**src/rtl/ctrl_pkg.sv**
```systemverilog
// Purpose: shared opcodes, control encodings and the packed decode struct for pipe_ctrl_unit.
// Latency: none (declarations only).
// Backpressure: not applicable.
package ctrl_pkg;

  localparam logic [6:0] OP_LUI    = 7'b0110111;
  localparam logic [6:0] OP_AUIPC  = 7'b0010111;
  localparam logic [6:0] OP_JAL    = 7'b1101111;
  localparam logic [6:0] OP_JALR   = 7'b1100111;
  localparam logic [6:0] OP_BRANCH = 7'b1100011;
  localparam logic [6:0] OP_LOAD   = 7'b0000011;
  localparam logic [6:0] OP_STORE  = 7'b0100011;
  localparam logic [6:0] OP_IMM    = 7'b0010011;
  localparam logic [6:0] OP_OP     = 7'b0110011;
  localparam logic [6:0] OP_SYSTEM = 7'b1110011;

  localparam logic [6:0] F7_BASE = 7'b0000000;
  localparam logic [6:0] F7_ALT  = 7'b0100000;
  localparam logic [6:0] F7_MULDIV = 7'b0000001;

  typedef enum logic [3:0] {
    ALU_ADD, ALU_SUB, ALU_AND, ALU_OR, ALU_XOR, ALU_SLT,
    ALU_SLTU, ALU_SLL, ALU_SRL, ALU_SRA, ALU_PASSB
  } alu_ctrl_e;

  typedef enum logic [1:0] {RES_ALU, RES_MEM, RES_PC4, RES_MDU} result_src_e;

  typedef enum logic [2:0] {IMM_I, IMM_S, IMM_B, IMM_U, IMM_J} imm_src_e;

  typedef enum logic [1:0] {DIV_IDLE, DIV_BUSY, DIV_DONE} div_state_e;

  // Everything the later stages need from one decoded instruction.
  typedef struct packed {
    logic        reg_write;
    logic        mem_write;
    logic        branch;
    logic        jump;
    logic        jalr;
    logic [1:0]  alu_src_a;
    logic        alu_src_b;
    alu_ctrl_e   alu_ctrl;
    result_src_e result_src;
    logic        mdu;
    logic        is_div;
    logic [2:0]  funct3;
  } ctrl_t;

endpackage

```
**src/rtl/instr_decoder.sv**
```systemverilog
// Purpose: combinational D-stage decode of RV32I(+M) into a ctrl_t bundle plus illegal flag.
// Latency: 0 cycles (pure combinational).
// Backpressure: none; illegal encodings decode to an all-zero (NOP) bundle.
module instr_decoder
  import ctrl_pkg::*;
(
  input  logic [6:0] op_i,
  input  logic [2:0] funct3_i,
  input  logic [6:0] funct7_i,
  output ctrl_t      ctrl_o,
  output imm_src_e   imm_src_o,
  output logic       illegal_o
);

  alu_ctrl_e alu_f3;
  logic      shift_ok;

  // ALU op implied by funct3 for OP/OP-IMM; funct7[5] picks SRA over SRL.
  always_comb begin
    alu_f3 = ALU_ADD;
    case (funct3_i)
      3'b001:  alu_f3 = ALU_SLL;
      3'b010:  alu_f3 = ALU_SLT;
      3'b011:  alu_f3 = ALU_SLTU;
      3'b100:  alu_f3 = ALU_XOR;
      3'b101:  alu_f3 = funct7_i[5] ? ALU_SRA : ALU_SRL;
      3'b110:  alu_f3 = ALU_OR;
      3'b111:  alu_f3 = ALU_AND;
      default: alu_f3 = ALU_ADD;
    endcase
    shift_ok = 1'b1;
    if (funct3_i == 3'b001) shift_ok = (funct7_i == F7_BASE);
    if (funct3_i == 3'b101) shift_ok = (funct7_i == F7_BASE) || (funct7_i == F7_ALT);
  end

  // Opcode decode; anything unsupported is flagged and squashed to a NOP.
  always_comb begin
    ctrl_o        = '0;
    ctrl_o.funct3 = funct3_i;
    imm_src_o     = IMM_I;
    illegal_o     = 1'b0;
    case (op_i)
      OP_LUI: begin
        ctrl_o.reg_write = 1'b1;
        ctrl_o.alu_src_a = 2'b10;
        ctrl_o.alu_src_b = 1'b1;
        imm_src_o        = IMM_U;
      end
      OP_AUIPC: begin
        ctrl_o.reg_write = 1'b1;
        ctrl_o.alu_src_a = 2'b01;
        ctrl_o.alu_src_b = 1'b1;
        imm_src_o        = IMM_U;
      end
      OP_JAL: begin
        ctrl_o.reg_write  = 1'b1;
        ctrl_o.jump       = 1'b1;
        ctrl_o.alu_src_a  = 2'b01;
        ctrl_o.alu_src_b  = 1'b1;
        ctrl_o.result_src = RES_PC4;
        imm_src_o         = IMM_J;
      end
      OP_JALR: begin
        illegal_o         = (funct3_i != 3'b000);
        ctrl_o.reg_write  = 1'b1;
        ctrl_o.jump       = 1'b1;
        ctrl_o.jalr       = 1'b1;
        ctrl_o.alu_src_b  = 1'b1;
        ctrl_o.result_src = RES_PC4;
      end
      OP_BRANCH: begin
        illegal_o       = (funct3_i[2:1] == 2'b01);
        ctrl_o.branch   = 1'b1;
        ctrl_o.alu_ctrl = ALU_SUB;
        imm_src_o       = IMM_B;
      end
      OP_LOAD: begin
        illegal_o         = (funct3_i == 3'b011) || (funct3_i[2:1] == 2'b11);
        ctrl_o.reg_write  = 1'b1;
        ctrl_o.alu_src_b  = 1'b1;
        ctrl_o.result_src = RES_MEM;
      end
      OP_STORE: begin
        illegal_o        = funct3_i[2] || (funct3_i[1:0] == 2'b11);
        ctrl_o.mem_write = 1'b1;
        ctrl_o.alu_src_b = 1'b1;
        imm_src_o        = IMM_S;
      end
      OP_IMM: begin
        illegal_o        = !shift_ok;
        ctrl_o.reg_write = 1'b1;
        ctrl_o.alu_src_b = 1'b1;
        ctrl_o.alu_ctrl  = alu_f3;
      end
      OP_OP: begin
        if (funct7_i == F7_BASE ||
            (funct7_i == F7_ALT && (funct3_i == 3'b000 || funct3_i == 3'b101))) begin
          ctrl_o.reg_write = 1'b1;
          ctrl_o.alu_ctrl  = (funct7_i[5] && funct3_i == 3'b000) ? ALU_SUB : alu_f3;
        end else if (funct7_i == F7_MULDIV) begin
`ifdef CTRL_MDU_EN
          ctrl_o.reg_write  = 1'b1;
          ctrl_o.mdu        = 1'b1;
          ctrl_o.is_div     = funct3_i[2];
          ctrl_o.result_src = RES_MDU;
`else
          illegal_o = 1'b1;
`endif
        end else begin
          illegal_o = 1'b1;
        end
      end
      OP_SYSTEM: ;
      default: illegal_o = 1'b1;
    endcase
    if (illegal_o) begin
      ctrl_o = '0;
    end
  end

endmodule

```
**src/rtl/pipe_ctrl_unit.sv**
```systemverilog
// Purpose: pipelined D->E->M->W control path with branch resolution and divide stall FSM (CTRL_MDU_EN adds M-ext).
// Latency: D decode to W outputs in 3 clock edges; branch/jump redirect visible in E one edge after decode.
// Backpressure: stall_o holds D/E for DIV_LATENCY cycles per divide; E/M loads a bubble, M/W keeps draining.
module pipe_ctrl_unit
  import ctrl_pkg::*;
#(
  parameter int ALU_CTRL_W  = 4,
  parameter int DIV_LATENCY = 32
) (
  input  logic                  clk_i,
  input  logic                  rst_i,
  input  logic [6:0]            op_i,
  input  logic [2:0]            funct3_i,
  input  logic [6:0]            funct7_i,
  input  logic                  flush_e_i,
  input  logic                  zero_e_i,
  input  logic                  lt_e_i,
  input  logic                  ltu_e_i,
  output logic [2:0]            imm_src_d_o,
  output logic                  illegal_d_o,
  output logic                  pc_src_e_o,
  output logic                  pc_tgt_alu_e_o,
  output logic [1:0]            alu_src_a_e_o,
  output logic                  alu_src_b_e_o,
  output logic [ALU_CTRL_W-1:0] alu_control_e_o,
  output logic [1:0]            result_src_e_o,
  output logic                  mdu_start_e_o,
  output logic [2:0]            mdu_op_e_o,
  output logic                  stall_o,
  output logic                  mem_write_m_o,
  output logic [2:0]            mem_funct3_m_o,
  output logic                  reg_write_m_o,
  output logic                  reg_write_w_o,
  output logic [1:0]            result_src_w_o
);

  ctrl_t       ctrl_d, ctrl_e;
  imm_src_e    imm_src_d;
  logic        valid_e, valid_m;
  logic        reg_write_m, mem_write_m, reg_write_w;
  logic [2:0]  mem_funct3_m;
  result_src_e result_src_m, result_src_w;
  logic        stall;
  logic        branch_cond;

  instr_decoder u_dec (
    .op_i      (op_i),
    .funct3_i  (funct3_i),
    .funct7_i  (funct7_i),
    .ctrl_o    (ctrl_d),
    .imm_src_o (imm_src_d),
    .illegal_o (illegal_d_o)
  );

  assign imm_src_d_o = imm_src_d;

  // D/E register: flush beats stall, stall holds the divide in E.
  always_ff @(posedge clk_i) begin
    if (rst_i || flush_e_i) begin
      ctrl_e  <= '0;
      valid_e <= 1'b0;
    end else if (!stall) begin
      ctrl_e  <= ctrl_d;
      valid_e <= 1'b1;
    end
  end

  // E/M register: a stalled E stage hands M a bubble.
  always_ff @(posedge clk_i) begin
    if (rst_i || stall) begin
      valid_m      <= 1'b0;
      reg_write_m  <= 1'b0;
      mem_write_m  <= 1'b0;
      mem_funct3_m <= 3'b000;
      result_src_m <= RES_ALU;
    end else begin
      valid_m      <= valid_e;
      reg_write_m  <= valid_e & ctrl_e.reg_write;
      mem_write_m  <= valid_e & ctrl_e.mem_write;
      mem_funct3_m <= ctrl_e.funct3;
      result_src_m <= ctrl_e.result_src;
    end
  end

  // M/W register: always advances so older work drains during a stall.
  always_ff @(posedge clk_i) begin
    if (rst_i) begin
      reg_write_w  <= 1'b0;
      result_src_w <= RES_ALU;
    end else begin
      reg_write_w  <= valid_m & reg_write_m;
      result_src_w <= result_src_m;
    end
  end

  // Branch condition from funct3 and the datapath comparator flags.
  always_comb begin
    case (ctrl_e.funct3)
      3'b000:  branch_cond = zero_e_i;
      3'b001:  branch_cond = !zero_e_i;
      3'b100:  branch_cond = lt_e_i;
      3'b101:  branch_cond = !lt_e_i;
      3'b110:  branch_cond = ltu_e_i;
      3'b111:  branch_cond = !ltu_e_i;
      default: branch_cond = 1'b0;
    endcase
  end

  assign pc_src_e_o      = valid_e & (ctrl_e.jump | (ctrl_e.branch & branch_cond));
  assign pc_tgt_alu_e_o  = valid_e & ctrl_e.jalr;
  assign alu_src_a_e_o   = ctrl_e.alu_src_a;
  assign alu_src_b_e_o   = ctrl_e.alu_src_b;
  assign alu_control_e_o = ALU_CTRL_W'(ctrl_e.alu_ctrl);
  assign result_src_e_o  = ctrl_e.result_src;
  assign mem_write_m_o   = mem_write_m;
  assign mem_funct3_m_o  = mem_funct3_m;
  assign reg_write_m_o   = reg_write_m;
  assign reg_write_w_o   = reg_write_w;
  assign result_src_w_o  = result_src_w;
  assign stall_o         = stall;

`ifdef CTRL_MDU_EN
  localparam int DIV_CNT_W = $clog2(DIV_LATENCY + 1);

  div_state_e           state, state_n;
  logic [DIV_CNT_W-1:0] cnt, cnt_n;
  logic                 div_e, start;

  assign div_e = valid_e & ctrl_e.is_div;

  // Divide FSM state and remaining-cycle counter.
  always_ff @(posedge clk_i) begin
    if (rst_i) begin
      state <= DIV_IDLE;
      cnt   <= '0;
    end else begin
      state <= state_n;
      cnt   <= cnt_n;
    end
  end

  // IDLE cycle plus DIV_LATENCY-1 BUSY cycles stall; DONE lets E move on
  // without re-triggering the same divide.
  always_comb begin
    state_n = state;
    cnt_n   = cnt;
    start   = 1'b0;
    stall   = 1'b0;
    case (state)
      DIV_IDLE: begin
        if (div_e) begin
          start   = 1'b1;
          stall   = 1'b1;
          cnt_n   = DIV_CNT_W'(DIV_LATENCY - 1);
          state_n = (DIV_LATENCY == 1) ? DIV_DONE : DIV_BUSY;
        end
      end
      DIV_BUSY: begin
        stall = 1'b1;
        cnt_n = cnt - DIV_CNT_W'(1);
        if (cnt <= DIV_CNT_W'(1)) state_n = DIV_DONE;
      end
      DIV_DONE: state_n = DIV_IDLE;
      default:  state_n = DIV_IDLE;
    endcase
    if (flush_e_i) begin
      state_n = DIV_IDLE;
    end
  end

  assign mdu_start_e_o = start;
  assign mdu_op_e_o    = (valid_e & ctrl_e.mdu) ? ctrl_e.funct3 : 3'b000;
`else
  logic unused_mdu;
  assign unused_mdu    = ^{ctrl_e.mdu, ctrl_e.is_div, 32'(DIV_LATENCY)};
  assign stall         = 1'b0;
  assign mdu_start_e_o = 1'b0;
  assign mdu_op_e_o    = 3'b000;
`endif

endmodule

```
**config.mk**
```make
export PLATFORM = ihp-sg13g2
export DESIGN_NAME = pipe_ctrl_unit
export DESIGN_NICKNAME = d
export VERILOG_FILES = /design/src/rtl/ctrl_pkg.sv /design/src/rtl/instr_decoder.sv /design/src/rtl/pipe_ctrl_unit.sv
export SDC_FILE = /design/constraint.sdc
export NUM_CORES = 1
export LEC_CHECK = 0
export BUFFER_PORTS_ARGS = -buffer_cell sg13g2_buf_2
export CAP_MARGIN = 25
export CORE_ASPECT_RATIO = 0.6
export CORE_UTILIZATION = 36
export CTS_CLUSTER_DIAMETER = 100
export CTS_CLUSTER_SIZE = 5
export DETAILED_ROUTE_END_ITERATION = 10
export SYNTH_ARGS = -nofsm -noshare
export SYNTH_HDL_FRONTEND = slang
export SYNTH_SLANG_ARGS = --single-unit
```
**constraint.sdc**
```tcl
create_clock -name clk_i -period 1.6 [get_ports clk_i]
set_input_delay 0.4 -clock clk_i [delete_from_list [all_inputs] [get_ports clk_i]]
set_output_delay 0.4 -clock clk_i [all_outputs]
set_load 0.005 [all_outputs]
```
**ihp-sg13g2_excerpts/config.mk**
```make
# Some lines of ihp-sg13g2/config.mk
# The design's config.mk overrides what is set with ?=.
export DONT_USE_CELLS += \
sg13g2_lgcp_1 \
sg13g2_sighold \
sg13g2_slgcp_1 \
sg13g2_dfrbp_2
export IO_PLACER_V ?= Metal2
export IO_PLACER_H ?= Metal3
export MIN_ROUTING_LAYER    ?= Metal2
export MAX_ROUTING_LAYER    ?= Metal5
```
**ihp-sg13g2_excerpts/tech.lef**
```lef
# Some lines of ihp-sg13g2/lef/sg13g2_tech.lef
LAYER Metal1
  TYPE ROUTING ;
  DIRECTION HORIZONTAL ;
  PITCH 0.42 ;
  WIDTH 0.16 ;
END Metal1
LAYER Metal2
  TYPE ROUTING ;
  DIRECTION VERTICAL ;
  PITCH 0.48 ;
  WIDTH 0.20 ;
END Metal2
LAYER Metal3
  TYPE ROUTING ;
  DIRECTION HORIZONTAL ;
  PITCH 0.42 ;
  WIDTH 0.20 ;
END Metal3
LAYER Metal4
  TYPE ROUTING ;
  DIRECTION VERTICAL ;
  PITCH 0.48 ;
  WIDTH 0.20 ;
END Metal4
LAYER Metal5
  TYPE ROUTING ;
  DIRECTION HORIZONTAL ;
  PITCH 0.42 ;
  WIDTH 0.20 ;
END Metal5
# Some lines of ihp-sg13g2/lef/sg13g2_stdcell.lef
SITE CoreSite
  CLASS CORE ;
  SIZE 0.48 BY 3.78 ;
END CoreSite
```
**ihp-sg13g2_excerpts/setRC.tcl**
```tcl
# Some lines of ihp-sg13g2/setRC.tcl
# kohm/um and pF/um, for estimates until the routed wires are extracted.
set_layer_rc -layer Metal2 -resistance 2.53519E-03 -capacitance 1.69121E-04
set_layer_rc -layer Metal3 -resistance 1.54329E-03 -capacitance 1.82832E-04
set_layer_rc -layer Metal4 -resistance 6.31424E-04 -capacitance 1.66454E-04
set_layer_rc -layer Metal5 -resistance 6.84051E-04 -capacitance 8.57431E-05
set_wire_rc -signal -resistance 2.07259E-03 -capacitance 1.73072E-04
set_wire_rc -clock -resistance 2.48603E-03 -capacitance 1.44812E-04
```
**ihp-sg13g2_excerpts/cells.lib**
```liberty
/* Parts of the Liberty data used for synthesis and timing (excerpt, values as in the source).
   Cells: for some kinds of gate, the type with the most total area after synthesis of run 1. It
   also covers part of the worst setup path after synthesis of run 1. Some of that path's arcs have
   their delay table, with only the index points near the path's slews and loads. Where several
   tables fit an arc's edges, the slowest sets its delay; tables that set no delay on this path are
   left out. Other cells, attributes and tables are omitted. */
/* ihp-sg13g2/lib/sg13g2_stdcell_typ_1p20V_25C.lib */
library (sg13g2_stdcell_typ_1p20V_25C) {
  delay_model : table_lookup;
  capacitive_load_unit (1,pf);
  leakage_power_unit : "1pW";
  time_unit : "1ns";
  voltage_unit : "1V";
  nom_temperature : 25;
  nom_voltage : 1.2;
  operating_conditions (sg13g2_stdcell_typ_1p20V_25C) {
    process : 1;
    temperature : 25;
    voltage : 1.2;
  }
  lu_table_template (TIMING_DELAY_7x7ds1) {
    variable_1 : input_net_transition;
    variable_2 : total_output_net_capacitance;
  }
  cell (sg13g2_a21o_1) {
    area : 12.7008;
    cell_leakage_power : 158.296;
    pin (X) {
      direction : "output";
      function : "((A1*A2)+B1)";
      timing () {
        related_pin : "B1";
        timing_sense : positive_unate;
        timing_type : combinational;
        when : "(A1 * !A2)";
        cell_rise (TIMING_DELAY_7x7ds1) {
          index_1 ("0.0186, 0.0966");
          index_2 ("0.001, 0.0234");
          values ( \
            "0.0528939, 0.119182", \
            "0.0869486, 0.154797" \
          );
        }
      }
    }
    pin (A1) {
      direction : "input";
      capacitance : 0.00271758;
      rise_capacitance : 0.00270998;
      fall_capacitance : 0.00272519;
    }
    pin (A2) {
      direction : "input";
      capacitance : 0.00280734;
      rise_capacitance : 0.00285139;
      fall_capacitance : 0.00276328;
    }
    pin (B1) {
      direction : "input";
      capacitance : 0.00263163;
      rise_capacitance : 0.00269596;
      fall_capacitance : 0.00256731;
    }
  }
  cell (sg13g2_buf_1) {
    area : 7.2576;
    cell_leakage_power : 110.317;
    pin (X) {
      direction : "output";
      function : "A";
    }
    pin (A) {
      direction : "input";
      capacitance : 0.00226339;
      rise_capacitance : 0.00229273;
      fall_capacitance : 0.00223405;
    }
  }
  cell (sg13g2_buf_4) {
    area : 14.5152;
    pin (X) {
      direction : "output";
      function : "A";
      timing () {
        related_pin : "A";
        timing_sense : positive_unate;
        timing_type : combinational;
        cell_fall (TIMING_DELAY_7x7ds1) {
          index_1 ("0.0186, 0.0966");
          index_2 ("0.001, 0.0936");
          values ( \
            "0.0624446, 0.126646", \
            "0.0998451, 0.165055" \
          );
        }
      }
    }
    pin (A) {
      direction : "input";
      capacitance : 0.00370215;
      rise_capacitance : 0.0038592;
      fall_capacitance : 0.00354511;
    }
  }
  cell (sg13g2_dfrbpq_1) {
    area : 48.9888;
    cell_leakage_power : 510.516;
    pin (Q) {
      direction : "output";
      function : "IQ";
    }
    pin (CLK) {
      direction : "input";
      capacitance : 0.00276968;
      rise_capacitance : 0.00296935;
      fall_capacitance : 0.00253673;
    }
    pin (D) {
      direction : "input";
      capacitance : 0.00141962;
      rise_capacitance : 0.00140953;
      fall_capacitance : 0.00142972;
    }
    pin (RESET_B) {
      direction : "input";
      capacitance : 0.00508666;
      rise_capacitance : 0.00509659;
      fall_capacitance : 0.00507838;
    }
    ff (IQ,IQN) {
      clear : "RESET_B'";
      clocked_on : "CLK";
      next_state : "D";
    }
  }
  cell (sg13g2_nand3b_1) {
    area : 12.7008;
    cell_leakage_power : 134.524;
    pin (Y) {
      direction : "output";
      function : "!(!A_N*B*C)";
      timing () {
        related_pin : "A_N";
        timing_sense : positive_unate;
        timing_type : combinational;
        cell_fall (TIMING_DELAY_7x7ds1) {
          index_1 ("0.0186, 0.0966, 0.174");
          index_2 ("0.001, 0.0234");
          values ( \
            "0.0761481, 0.214057", \
            "0.107709, 0.245637", \
            "0.127132, 0.265134" \
          );
        }
      }
    }
    pin (A_N) {
      direction : "input";
      capacitance : 0.00222256;
      rise_capacitance : 0.00225252;
      fall_capacitance : 0.00219259;
    }
    pin (B) {
      direction : "input";
      capacitance : 0.00297309;
      rise_capacitance : 0.00307879;
      fall_capacitance : 0.00286738;
    }
    pin (C) {
      direction : "input";
      capacitance : 0.00298984;
      rise_capacitance : 0.00311115;
      fall_capacitance : 0.00286853;
    }
  }
  cell (sg13g2_nor3_2) {
    area : 16.3296;
    cell_leakage_power : 185.71;
    pin (Y) {
      direction : "output";
      function : "!(A+B+C)";
    }
    pin (A) {
      direction : "input";
      capacitance : 0.00575969;
      rise_capacitance : 0.00569391;
      fall_capacitance : 0.00582547;
    }
    pin (B) {
      direction : "input";
      capacitance : 0.0057518;
      rise_capacitance : 0.00575015;
      fall_capacitance : 0.00575344;
    }
    pin (C) {
      direction : "input";
      capacitance : 0.00557185;
      rise_capacitance : 0.00574315;
      fall_capacitance : 0.00540054;
    }
  }
  cell (sg13g2_nor4_1) {
    area : 10.8864;
    pin (Y) {
      direction : "output";
      function : "!(A+B+C+D)";
      timing () {
        related_pin : "D";
        timing_sense : negative_unate;
        timing_type : combinational;
        cell_rise (TIMING_DELAY_7x7ds1) {
          index_1 ("0.0186, 0.0966");
          index_2 ("0.001, 0.0234");
          values ( \
            "0.0712824, 0.340684", \
            "0.0957404, 0.36616" \
          );
        }
      }
    }
    pin (A) {
      direction : "input";
      capacitance : 0.00298675;
      rise_capacitance : 0.0029524;
      fall_capacitance : 0.00302109;
    }
    pin (B) {
      direction : "input";
      capacitance : 0.003003;
      rise_capacitance : 0.00299387;
      fall_capacitance : 0.00301212;
    }
    pin (C) {
      direction : "input";
      capacitance : 0.00297233;
      rise_capacitance : 0.00298617;
      fall_capacitance : 0.00295848;
    }
    pin (D) {
      direction : "input";
      capacitance : 0.00283259;
      rise_capacitance : 0.00292446;
      fall_capacitance : 0.00274073;
    }
  }
}
```
Word-level counts from Yosys, hierarchy flattened
Index checks and enable logic that the tools add are counted.
- bits of input ports: 23
- output and inout bits: 28
- word-level logic and storage cells: 95
- register bits after elaboration: 29
- multiplexer cells: 21
- equal/unequal tests: 26
- reduce and logical (&&, ||, !) cells: 23
- bitwise gates (word level): 7
- operator list (operator ; number):
    7-bit by 6-bit == test with 1-bit output (second input constant) ; 4
    7-bit == test (second input constant) ; 4
    4-bit one-hot mux with 7 select lines ; 1
    3-bit == test (second input constant) ; 8
    7-bit by 5-bit == test with 1-bit output (second input constant) ; 2
    3-bit one-hot mux with 4 select lines ; 1
    4-bit one-hot mux with 3 select lines ; 1
    1-bit 2-to-1 mux ; 11
    4-bit 2-to-1 mux ; 2
    2-bit one-hot mux with 2 select lines ; 2
    2-bit OR reduction ; 4
    7-bit by 2-bit == test with 1-bit output (second input constant) ; 1
    7-bit zero test ; 1
    1-bit one-hot mux with 7 select lines ; 1
    7-bit OR reduction ; 1
    1-bit bitwise AND ; 6
    3-bit by 1-bit == test with 1-bit output (second input constant) ; 2
    3-bit by 2-bit == test with 1-bit output (second input constant) ; 2
    3-bit zero test ; 2
    1-bit logical OR ; 6
    1-bit one-hot mux with 6 select lines ; 1
    6-bit OR reduction ; 1
    2-bit == test (second input constant) ; 2
    1-bit zero test ; 4
    other kinds (6) ; 7

Depth between registers and ports, before layout
Gate-level depths: netlist of run 1.
- depth after elaboration: 7
- mapped depth: 8
- mapped depth without buffers: 5

Cells and area by module
A second synthesis of run 1 with hierarchy kept.
- cell total of the unflattened synthesis: 184
- area, all modules: 2955.6 um2
- modules (own cells, without submodules) (module ; cells each ; sequential area each (um2) ; instances ; area each (um2)):
    pipe_ctrl_unit ; 87 ; 1420.7 ; 1 ; 1984.9
    instr_decoder ; 97 ; 0.0 ; 1 ; 970.7

Least setup slack after synthesis of run 1
No wires, ideal clock.
- kind: input to output
- from: in op_i[3]
- to: out illegal_d_o
- path buffers: 1
- slack: 0.136 ns
- cell stages on the path: 6
- data required time: 1.200 ns
- arrival time: 1.064 ns
- cell sequence: nand3b_1 > buf_4 > nor4_1 > a22oi_1 > nand2_2 > a21o_1
- word-level cells in the longest chain between the ends: 3
- elaborated cells between the ends (all ways): 12
- those cells by class: eq/ne: 10; mux: 1; reduce/logical: 1
- ends and longest elaborated chain (element ; line ; text):
    from (decl) ; pipe_ctrl_unit.sv:12 ; input logic [6:0] op_i,
    7-bit == test, or another cell as far along ; instr_decoder.sv:42 ; case (op_i)
    4-bit OR reduction (no source line) ; n/a ;
    1-bit one-hot mux with 7 select lines * ; instr_decoder.sv:42 ;
    to (decl) ; pipe_ctrl_unit.sv:20 ; output logic illegal_d_o,
Every way passes the cells marked *; elsewhere a longest branch is shown, timed or not.

Worst setup path after layout of run 1
- from: in funct7_i[2]
- to: out illegal_d_o
- word-level cells in the longest chain between the ends: 5
- elaborated cells between the ends (all ways): 10
- those cells by class: eq/ne: 1; mux: 4; reduce/logical: 5
- ends and longest elaborated chain (element ; line ; text):
    from (decl) ; pipe_ctrl_unit.sv:14 ; input logic [6:0] funct7_i,
    7-bit zero test / 7-bit by 6-bit == test with 1-bit output (equally long branches) ; n/a ;
    1-bit 2-to-1 mux, or another cell as far along ; instr_decoder.sv:32 ; if (funct3_i == 3'b001) shift_ok = (funct7_i == F7_BASE);
    1-bit 2-to-1 mux / 1-bit logical OR (equally long branches) ; instr_decoder.sv:33, instr_decoder.sv:96 ;
    1-bit zero test / 1-bit 2-to-1 mux (equally long branches) ; instr_decoder.sv:90, instr_decoder.sv:96 ;
    1-bit one-hot mux with 7 select lines * ; instr_decoder.sv:42 ;
Marked as above.

Use of the excerpt's cells after synthesis of run 1
- instances and area (library cell ; number ; area of all instances (um2)):
    dfrbpq_1 ; 29 ; 1420.7
    nor3_2 ; 10 ; 163.3
    nor4_1 ; 9 ; 98.0
    buf_1 ; 13 ; 94.3
    a21o_1 ; 7 ; 88.9
    nand3b_1 ; 5 ; 63.5
    buf_4 ; 2 ; 29.0
    other types (26) ; 93 ; 941.6
    total ; 168 ; 2899.3

Worst setup path after synthesis of run 1, arc by arc
No wires, ideal clock.
- kind: input to output
- arrival at the input port: 0.4000 ns
- arcs (library cell ; arc ; edges ; slew at the input (ns) ; output load (pF) ; cell delay (ns) ; output arrival (ns)):
    nand3b_1 ; A_N to Y ; fall to fall ; 0.0000 ; 0.0036 ; 0.0843 ; 0.4843
    buf_4 ; A to X ; fall to fall ; 0.0569 ; 0.0256 ; 0.0980 ; 0.5823
    nor4_1 ; D to Y ; fall to rise ; 0.0354 ; 0.0086 ; 0.1675 ; 0.7497
    a22oi_1 ; B1 to Y ; rise to fall ; 0.2037 ; 0.0084 ; 0.1266 ; 0.8763
    nand2_2 ; A to Y ; fall to rise ; 0.0958 ; 0.0292 ; 0.0943 ; 0.9706
    a21o_1 ; B1 to X ; rise to rise ; 0.0846 ; 0.0050 ; 0.0938 ; 1.0644
- arrival time: 1.0644 ns
- data required time: 1.2000 ns
- slack: 0.1356 ns

==> summary.md, run 1 <==
| Metric | Value |
|---|---|
| Status | finished clean |
| DP HPWL | 4630 um |
| RePlAce Congestion | 0.538 |
| Syn_area_per_cell | 17.3 um2 |
| Worst setup EP type | primary output |
| Global-route wire length before repair | 8650 um |
| Setup violators final | 0 |
| Vias in the first global route | 1446 |
| Worst hold start | result_src_m[1] |
| Grt total ovfl | 0 |
| Placed Cells incl. Taps | 249 |
| Min-delay worst type | register to register |
| Die width | 151 um |
| DR WL Metal4 | 71 um |
| CTS H-Tree Depth | 3 |
| Flops & latches, synth | 29 |
| Slowest cell delay on critical path | 0.18 ns |
| MaxCap Viol Count | 0 |
| Antenna violations before repair | 0 |
| Drt wl/cell | 21.3 um |
| CTS clk-pin slew, worst paths | 0.03 ns |
| Logic pwr share | 7.4% |
| Drt first pass iters | 4 |
| Largest net degree at the start of global routing | 9 |
| Top delay family on crit path | simple AND/OR/NAND/NOR gates |
| CTS tree | built |
| Clock sinks | 29 |
| Area grow syn2layout | 29.8% |
| Syn Inst Count | 168 |
| Synthesis Warnings | 1 |
| Post-route setup TNS | 0 ns |
| Crit path buf inv count | 2 |
| Worst-margin pin slew | 0.220 ns |
| Max FO, Critical Path | 3 |
| Fin cells | 269 |
| Cell breakdown of the critical path | buf_8, nor4_2, and2_1, nand4_1, a21o_1, buf_2 |
| Cell Area, Synth | 0.00290 mm2 |
| Clock share of power | 25.7% |
| Final Skew | 0.00307 ns |
| Vias/cell | 4.99 |
| Initial DRC count | 41 |
| Setup crit start | funct7_i[2] |
| Critical path required time | 1.20 ns |
| CP Launch Type | primary input |
| Register area share after synthesis | 49.0% |
| Max Fclk | 626 MHz |
| LEAKAGE | 270 nW |
| I/O pin total | 51 |
| Critical path type | primary input to primary output |
| DRT Metal2 WL | 2860 um |
| Max Slew Vio Count | 0 |
| Number of buffers created by CTS | 9 |
| Reg power frac | 66.9% |
| CP arrival | 1.20 ns |
| Min Tclk post-route | 1.60 ns |
| Final net count | 291 |
| Worst R2R Start | valid_e |
| Clock Path Buffers | 2 |
| Fillcell total | 479 |
| Root buffer cell | buf_4 |
| Switch Pwr | 0.228 mW |
| Drt drc | 0 |
| Distinct cell type count after synthesis | 33 |
| Unrepaired setup endpoints after global routing | yes |
| Relative slew margins | 91.2% |
| Num tapcells | 0 |
| Sw Ratio | 15.5% |
| # diodes | 0 |
| CP max stage cell | nor4_2 |
| Share of cells above drive strength 1 | 27.5% |
| CTS Hold Buffers Added | 0 |
| Number of port buffers | 45 |
| Final-report hold violation count | 0 |
| WL final | 5740 um |
| Core area | 0.00784 mm2 |
| Full die area | 0.0158 mm2 |
| Antenna Nets Post-Route | 0 |
| Internal power | 1.24 mW |
| VDD IR max | 5210 uV |
| All-layer global routing usage | 5.07% |
| Rows | 18 |
| Skew-Pair Late Insertion Delay | 0.21 ns |
| Max-fanout violation count | 0 |
| PD cells | 391 mW/mm2 |
| Tcrit/Tclk final | 99.8% |
| Routed wl Metal3 | 2800 um |
| Die H | 105 um |
| Initial Util | 37.0% |
| Vias after detailed routing | 1343 |
-- worst paths after layout --
kind                                     endpoint  slack (ns)  depth (start not counted)
worst min register to register  result_src_w_o[1]        0.26                          1
worst max-delay path                  illegal_d_o       0.003                          6
worst min-delay path            result_src_w_o[1]        0.26                          1
worst max register to register      reg_write_m_o        1.03                          2
-- cells in the final DEF, fill, tap and decap left out, drive strengths merged --
cell type,netlist,final
buf,21,87
dfrbpq,29,29
tiehi,1,29
nor3,18,18
inv,11,14
nor2b,11,11
nor4,10,10
nand2,9,9
a21o,7,7
nor2,7,7
and2,6,6
nand3b,5,5
nand4,5,5
o21ai,5,5
tielo,1,5
nand2b,4,4
or2,4,4
a21oi,3,3
xor2,2,2
a22oi,2,2
mux2,2,2
nand3,2,2
xnor2,1,1
a221oi,1,1
and3,1,1
-- synthesized netlist by cell type, drive strengths merged --
| cell | n | area share, % |
|---|---|---|
| a221oi | 1 | 0.50 |
| a22oi | 2 | 0.75 |
| a21oi | 3 | 0.94 |
| nor4 | 10 | 4.1 |
| dfrbpq | 29 | 49 |
| tiehi | 1 | 0.25 |
| and3 | 1 | 0.44 |
| nor3 | 18 | 8.1 |
| nor2b | 11 | 3.4 |
| buf | 21 | 9.4 |
| mux2 | 2 | 1.3 |
| inv | 11 | 2.1 |
| nand2 | 9 | 2.4 |
| nand2b | 4 | 1.3 |
| nand3b | 5 | 2.2 |
| tielo | 1 | 0.25 |
| and2 | 6 | 1.9 |
| nand3 | 2 | 0.63 |
| o21ai | 5 | 1.6 |
| or2 | 4 | 1.3 |
| a21o | 7 | 3.1 |
| xnor2 | 1 | 0.50 |
| nor2 | 7 | 1.9 |
| xor2 | 2 | 1.0 |
| nand4 | 5 | 1.9 |
-- state kept, by name (all words and copies together), names as in the netlist, 2 cells and up --
| register | cells |
|---|---|
| alu_control_e_o | 4 |
| result_src_e_o | 2 |
| alu_src_a_e_o | 2 |
| mem_funct3_m_o | 3 |
| result_src_w_o | 2 |
| result_src_m | 2 |
| ctrl_e | 8 |
-- metal layers --
metal | GRT usage (%) | share of wire [%]
Metal2 | 11.2 | 50
Metal3 | 9.29 | 49
Metal4 | 0 | 1.2
Metal5 | 0 | 0
-- logic make-up after synthesis --
kind of cell / after synthesis / share of synthesized area, %
flops: 29 / 49.0
simple gates: 82 / 29.5
compound gates: 18 / 6.82
other cells: 2 / 0.501
mux: 2 / 1.25
buf+inv: 32 / 11.5
xor+xnor: 3 / 1.50
-- per-stage QoR --
step	util (%)	setup WS, ns	power [mW]	area, um2	hold slack [ns]
final	48.0	0.00302	1.47	3760	0.260
after global routing	48.0	-0.0629	1.53	3760	0.272
after CTS	46.5	0.00179	1.48	3640	0.261
after detailed placement	44.6	-0.102	1.09	3500	0.246
after global placement	44.6	-0.0246	1.09	3500	0.243
after floorplan	-	0.136	1.06	3130	0.239
-- repair_timing --
action	4_1_cts	5_1_grt
setup endpoints to repair	0	2
gates resized for setup	0	5
setup buffers	0	8
-- power groups by stage --
stage | logic (mW) | registers [mW] | clock network (mW)
floorplan | 0.0636 | 0.994 | 0
global placement | 0.0990 | 0.995 | 0
detailed placement | 0.0991 | 0.995 | 0
CTS | 0.0994 | 0.984 | 0.395
global route | 0.121 | 0.983 | 0.427
finish | 0.109 | 0.984 | 0.378
-- final cells by class --
type / count / area [um2] / area share [%]
Sequential cell: 29 / 1420 / 37.8
Clock inverter: 3 / 16.3 / 0.434
Multi-Input combinational cell: 105 / 1160 / 31.0
Inverter: 11 / 59.9 / 1.59
Tie cell: 34 / 247 / 6.56
Timing Repair Buffer: 78 / 724 / 19.2
Clock buffer: 9 / 131 / 3.47
No activity file was read; power rests on OpenSTA's default activity.
==> run 2: changes to the inputs <==
--- a/config.mk
+++ b/config.mk
@@ -13,4 +13,5 @@
 export CTS_CLUSTER_SIZE = 5
 export DETAILED_ROUTE_END_ITERATION = 10
+export PLACE_DENSITY_LB_ADDON = 0.3
 export SYNTH_ARGS = -nofsm -noshare
 export SYNTH_HDL_FRONTEND = slang
==> constraint.sdc (replaced) <==
create_clock -name clk_i -period 1.6 [get_ports clk_i]
set_input_delay 0.16 -clock clk_i [delete_from_list [all_inputs] [get_ports clk_i]]
set_output_delay 0.16 -clock clk_i [all_outputs]
set_load 0.005 [all_outputs]
==> summary.md, run 2 (same netlist as run 1, synthesis figures left out) <==
| Metric | Value |
|---|---|
| WL final | 5340 um (-7.0%) |
| PD cells | 414 mW/mm2 (+6.0%) |
| # diodes | 0 (unchanged) |
| Fin cells | 248 (-7.8%) |
| Fillcell total | 501 (+4.6%) |
| Vias in the first global route | 1378 (-4.7%) |
| Worst setup EP type | primary output |
| Final Core Density | 44.7% (-3.3 points) |
| Status | finished clean |
| Min-delay worst type | primary input to register |
| Max Slew Vio Count | 0 (unchanged) |
| CP max stage cell | nand3b_1 |
| Vias/cell | 5.07 (+1.6%) |
| Min Tclk post-route | 1.34 ns (-0.260 ns) |
| Reg2reg path depth | 2 (unchanged) |
| Initial DRC count | 69 (+68%) |
| Post-route setup TNS | 0 ns (unchanged) |
| Final Skew | 0.00151 ns (-0.00155 ns) |
| Worst path depth | 8 (+2) |
| DP HPWL | 4500 um (-2.9%) |
| Slowest cell delay on critical path | 0.23 ns (+0.05 ns) |
| Top delay family on crit path | simple AND/OR/NAND/NOR gates |
| Hold path depth | 2 (+1) |
| Core area | 0.00784 mm2 (unchanged) |
| Final net count | 270 (-7.2%) |
| Max FO, Critical Path | 6 (+3) |
| Sw Ratio | 15.2% (-0.32 points) |
| LEAKAGE | 281 nW (+3.8%) |
| Clock share of power | 25.8% (about the same) |
| CP Launch Type | primary input |
| Top cell by count, worst path | buf_2 |
| Worst R2R Setup Slack | 1.05 ns (+0.02 ns) |
| Drt first pass iters | 4 (unchanged) |
| Post-CTS Setup Repair Bufs | 0 (unchanged) |
| Vias after detailed routing | 1258 (-6.3%) |
| Placed Cells incl. Taps | 236 (-5.2%) |
| Switch Pwr | 0.221 mW (-3.3%) |
| Skew-Pair Late Insertion Delay | 0.21 ns (about the same) |
| Drt wl/cell | 21.5 um (+0.91%) |
| Max-fanout violation count | 0 (unchanged) |
| Antenna violations before repair | 0 (unchanged) |
| Resize count post-CTS | 0 (unchanged) |
| Number of port buffers | 45 (unchanged) |
| Unrepaired setup endpoints after global routing | no |
| RePlAce Congestion | 0.544 (+1.1%) |
| Rows | 18 (unchanged) |
| All-layer global routing usage | 4.87% (-0.20 points) |
| Overall power | 1.45 mW (-1.3%) |
| CP arrival | 1.18 ns (-0.02 ns) |
| Tcrit/Tclk final | 83.6% (-16 points) |
| Relative slew margins | 87.5% (-3.7 points) |
| Grt total ovfl | 0 (unchanged) |
| Final-report hold violation count | 0 (unchanged) |
| Critical path type | primary input to primary output |
| Number of buffers created by CTS | 9 (unchanged) |
| Drt drc | 0 (unchanged) |
| Max Fclk | 748 MHz (+19%) |
| Most frequent cells in the layout | buf_2, dfrbpq_1, tiehi |
| Antenna Nets Post-Route | 0 (unchanged) |
| Initial Util | 37.0% (unchanged) |
| CTS clk-pin slew, worst paths | 0.03 ns (about the same) |
| Post-route cell area | 0.00350 mm2 (-6.9%) |
| Clock sinks | 29 (unchanged) |
| Share of cells above drive strength 1 | 27.4% (-0.090 points) |
| Critical path required time | 1.44 ns (+0.24 ns) |
| Area grow syn2layout | 20.8% |
| Dpl ws | 0.127 ns (+0.229 ns) |
| Die H | 105 um (unchanged) |
| Setup violators final | 0 (unchanged) |
| Internal power | 1.23 mW (-0.94%) |
| VDD IR max | 2900 uV (-44%) |
| Clock Path Buffers | 2 (unchanged) |
| DP Area | 0.00336 mm2 (-4.0%) |
| Worst-margin pin slew | 0.314 ns (+0.0939 ns) |
| Logic pwr share | 6.4% (-1.0 points) |
| CTS H-Tree Depth | 3 (unchanged) |
| MaxCap Viol Count | 0 (unchanged) |
| I/O pin total | 51 (unchanged) |
| CTS tree | built |
| Commonest non-fill, non-tap cell in the layout | buf_2 |
| Full die area | 0.0158 mm2 (unchanged) |
| Crit path buf inv count | 3 (+1) |
| CTS Hold Buffers Added | 0 (unchanged) |
| Largest net degree at the start of global routing | 9 (unchanged) |
| Global-route wire length before repair | 8380 um (-3.2%) |
| Die width | 151 um (unchanged) |
| PnR worst setup slack | 0.263 ns (+0.260 ns) |
| Cell breakdown of the critical path | buf_2, nand3b_1, buf_1, nor4_1, a22oi_1, nand2_2, a21o_1, buf_2 |
| Max reg flops | 8 (unchanged) |
| Num tapcells | 0 (unchanged) |
| Reg with most FFs | ctrl_e |
| Reg power frac | 67.8% (+0.9 points) |
| Final hold slack | 0.110 ns (-0.149 ns) |
| Root buffer cell | buf_4 |
[run 2: final timing paths]
kind | startpoint | end
setup / recovery | op_i[3] | illegal_d_o
hold / removal | rst_i | valid_m
setup reg to reg | valid_e | mem_write_m_o
hold reg to reg | valid_m | reg_write_w_o
[run 2: per-layer routing]
| layer | global-route usage (%) | vias to the layer above | routed length, um |
|---|---|---|---|
| Metal4 | 0 | 0 | 59 |
| Metal2 | 10.8 | 534 | 2500 |
| Metal1 | - | 711 | - |
| Metal3 | 8.88 | 13 | 2780 |
| Metal5 | 0 | - | 0 |
[run 2: final cells by class]
cell class / count / area [um2] / share of cell area (%)
flip-flops and latches: 29 / 1420 / 40.5
clock inverters: 3 / 16.3 / 0.466
repair buffers: 57 / 497 / 14.2
tie cells: 34 / 247 / 7.04
inverters: 11 / 59.9 / 1.71
multi-input cells: 105 / 1130 / 32.3
clock buffers: 9 / 131 / 3.73
[run 2: power by group through the flow]
| stage | clock network [mW] | registers (mW) | logic (mW) |
|---|---|---|---|
| final | 0.374 | 0.984 | 0.0930 |
| after global routing | 0.418 | 0.983 | 0.104 |
| after CTS | 0.389 | 0.984 | 0.0908 |
| after detailed placement | 0 | 0.995 | 0.0905 |
| after global placement | 0 | 0.994 | 0.0905 |
| after floorplan | 0 | 0.994 | 0.0636 |
==> run 3: changes to the inputs <==
- clock period: 1.6 -> 1.1 ns (I/O delays scaled with it)
==> summary.md, run 3 (same netlist as run 1, synthesis figures left out) <==
| Metric | Value |
|---|---|
| Status | complete, but fails checks |
| Failing checks | negative setup slack |
| CP arrival | 1.01 ns (-0.17 ns) |
| PD cells | 521 mW/mm2 (+26%) |
| I/O pin total | 51 (unchanged) |
| Final Core Density | 53.1% (+8.4 points) |
| Root buffer cell | buf_4 |
| Die width | 151 um (unchanged) |
| Vias after detailed routing | 1471 (+17%) |
| Top delay family on crit path | simple AND/OR/NAND/NOR gates |
| Relative slew margins | 91.7% (+4.2 points) |
| Die H | 105 um (unchanged) |
| Number of buffers created by CTS | 9 (unchanged) |
| Antenna Nets Post-Route | 0 (unchanged) |
| Max Fclk | 893 MHz |
| Min-delay worst type | primary input to register |
| Largest net degree at the start of global routing | 9 (unchanged) |
| Worst hold start | rst_i |
| Vias/cell | 4.87 (-4.0%) |
| Final hold slack | 0.0542 ns (-0.0562 ns) |
| Final Skew | 0.00318 ns (+0.00167 ns) |
| Crit path buf inv count | 3 (unchanged) |
| Rows | 18 (unchanged) |
| PnR worst setup slack | -0.0196 ns (-0.283 ns) |
| R2R Path End | mem_write_m_o |
| Worst-margin pin slew | 0.209 ns (-0.105 ns) |
| Setup violators final | 2 (+2) |
| Commonest non-fill, non-tap cell in the layout | buf_1 |
| Reg2reg path depth | 2 (unchanged) |
| Most frequent cells in the layout | buf_1, buf_2, tiehi |
| Final net count | 324 (+20%) |
| Tcrit/Tclk final | 102% |
| Drt wl/cell | 20.0 um (-7.0%) |
| WL final | 6050 um (+13%) |
| Final-report hold violation count | 0 (unchanged) |
| Worst R2R Start | valid_e |
| Dpl ws | -0.147 ns (-0.274 ns) |
| Clock sinks | 29 (unchanged) |
| CTS H-Tree Depth | 3 (unchanged) |
| Global-route wire length before repair | 9270 um (+11%) |
| Initial DRC count | 97 (+41%) |
| All-layer global routing usage | 5.29% (+0.42 points) |
| CP max stage cell | nor4_2 |
| Area grow syn2layout | 43.6% |
| Worst setup EP type | primary output |
| Full die area | 0.0158 mm2 (unchanged) |
| Worst path depth | 8 (unchanged) |
| Critical path required time | 0.99 ns (-0.45 ns) |
| CTS Hold Buffers Added | 0 (unchanged) |
| # diodes | 0 (unchanged) |
| Placed Cells incl. Taps | 273 (+16%) |
| Drt drc | 0 (unchanged) |
| Cell breakdown of the critical path | buf_16, nor4_2, nand3b_1, a22oi_1, buf_1, nand2_2, a21o_1, buf_2 |
| Critical path type | primary input to primary output |
| Number of port buffers | 45 (unchanged) |
| Min Tclk post-route | 1.12 ns |
| Skew-Pair Late Insertion Delay | 0.21 ns (about the same) |
| Max Slew Vio Count | 0 (unchanged) |
| Reg with most FFs | ctrl_e |
| Vias in the first global route | 1587 (+15%) |
| Share of cells above drive strength 1 | 29.8% (+2.4 points) |
| CTS tree | built |
| Max-fanout violation count | 0 (unchanged) |
| Sequential cell area | 0.00142 mm2 (+0.13%) |
| LEAKAGE | 248 nW (-12%) |
| Initial Util | 37.0% (unchanged) |
| Overall power | 2.17 mW (+49%) |
| DP HPWL | 4740 um (+5.2%) |
| CTS clk-pin slew, worst paths | 0.03 ns (about the same) |
| Fillcell total | 472 (-5.8%) |
| Worst R2R Setup Slack | 0.54 ns (-0.51 ns) |
| MaxCap Viol Count | 0 (unchanged) |
| RePlAce Congestion | 0.542 (-0.40%) |
| CP Launch Type | primary input |
| Core area | 0.00784 mm2 (unchanged) |
| Unrepaired setup endpoints after global routing | yes |
| Multi-input logic area | 0.00119 mm2 (+5.4%) |
| Drt first pass iters | 4 (unchanged) |
| Hold EP | valid_m |
| Antenna violations before repair | 0 (unchanged) |
| Clock Path Buffers | 2 (unchanged) |
| Grt total ovfl | 0 (unchanged) |
| Hold path depth | 2 (unchanged) |
| VDD IR max | 11900 uV (+310%) |
| Num tapcells | 0 (unchanged) |
| Max reg flops | 8 (unchanged) |
| Fin cells | 302 (+22%) |
| Slowest cell delay on critical path | 0.18 ns (-0.05 ns) |
| Max FO, Critical Path | 3 (-3) |
run 3: cell types whose count changed in the layout (fill, tap and decap cells not counted), moves of 5 or more:
cell / previous run / this run
buf_1: 11 / 51
buf_8: 0 / 8
buf_4: 9 / 14
nor4_1: 9 / 4
nor4_2: 1 / 6
run 3: layout make-up:
| cell class | instances | area share, % |
|---|---|---|
| Sequential cell | 29 | 34.2 |
| Multi-Input combinational cell | 105 | 28.7 |
| Timing Repair Buffer | 111 | 26.3 |
| Tie cell | 34 | 5.93 |
| Clock buffer | 9 | 3.14 |
| Inverter | 11 | 1.44 |
| Clock inverter | 3 | 0.392 |
run 3: power by group:
part / total (mW) / internal (mW) / switching, mW
clock: 0.545 / 0.306 / 0.239
sequential: 1.43 / 1.43 / 0.00135
combinational: 0.191 / 0.0952 / 0.0953
total: 2.17 / 1.83 / 0.336
run 3: worst max path at each step:
stage	slack [ns]	endpoint	startpoint
after global routing	-0.09	pc_src_e_o	ctrl_e[1]
after floorplan	0.04	alu_control_e_o[3]	funct7_i[0]
after detailed placement	-0.15	alu_control_e_o[1]	funct3_i[0]
after CTS	0.008	alu_control_e_o[0]	funct7_i[0]
after global placement	-0.16	alu_control_e_o[1]	funct3_i[0]
final	-0.02	illegal_d_o	funct7_i[0]
run 3: routing by layer:
| metal | vias up | track usage [%] | wire length (um) |
|---|---|---|---|
| Metal2 | 631 | 11.5 | 2980 |
| Metal5 | - | 0 | 0 |
| Metal4 | 0 | 0 | 100 |
| Metal1 | 820 | - | - |
| Metal3 | 20 | 9.84 | 2970 |
run 3: through the flow:
| step | area [um2] | setup TNS [ns] |
|---|---|---|
| after floorplan | 3130 | 0 |
| after global placement | 3660 | -1.86 |
| after detailed placement | 3660 | -1.46 |
| after CTS | 3890 | 0 |
| after global routing | 4160 | -0.332 |
| final | 4160 | -0.0336 |
run 3: repair_timing:
| action | CTS | global route |
|---|---|---|
| resized for setup | 3 | 23 |
| setup endpoints to repair | 2 | 18 |
| setup buffers | 9 | 9 |
| hold endpoints to repair | 0 | 0 |
| pin swaps | 3 | 14 |
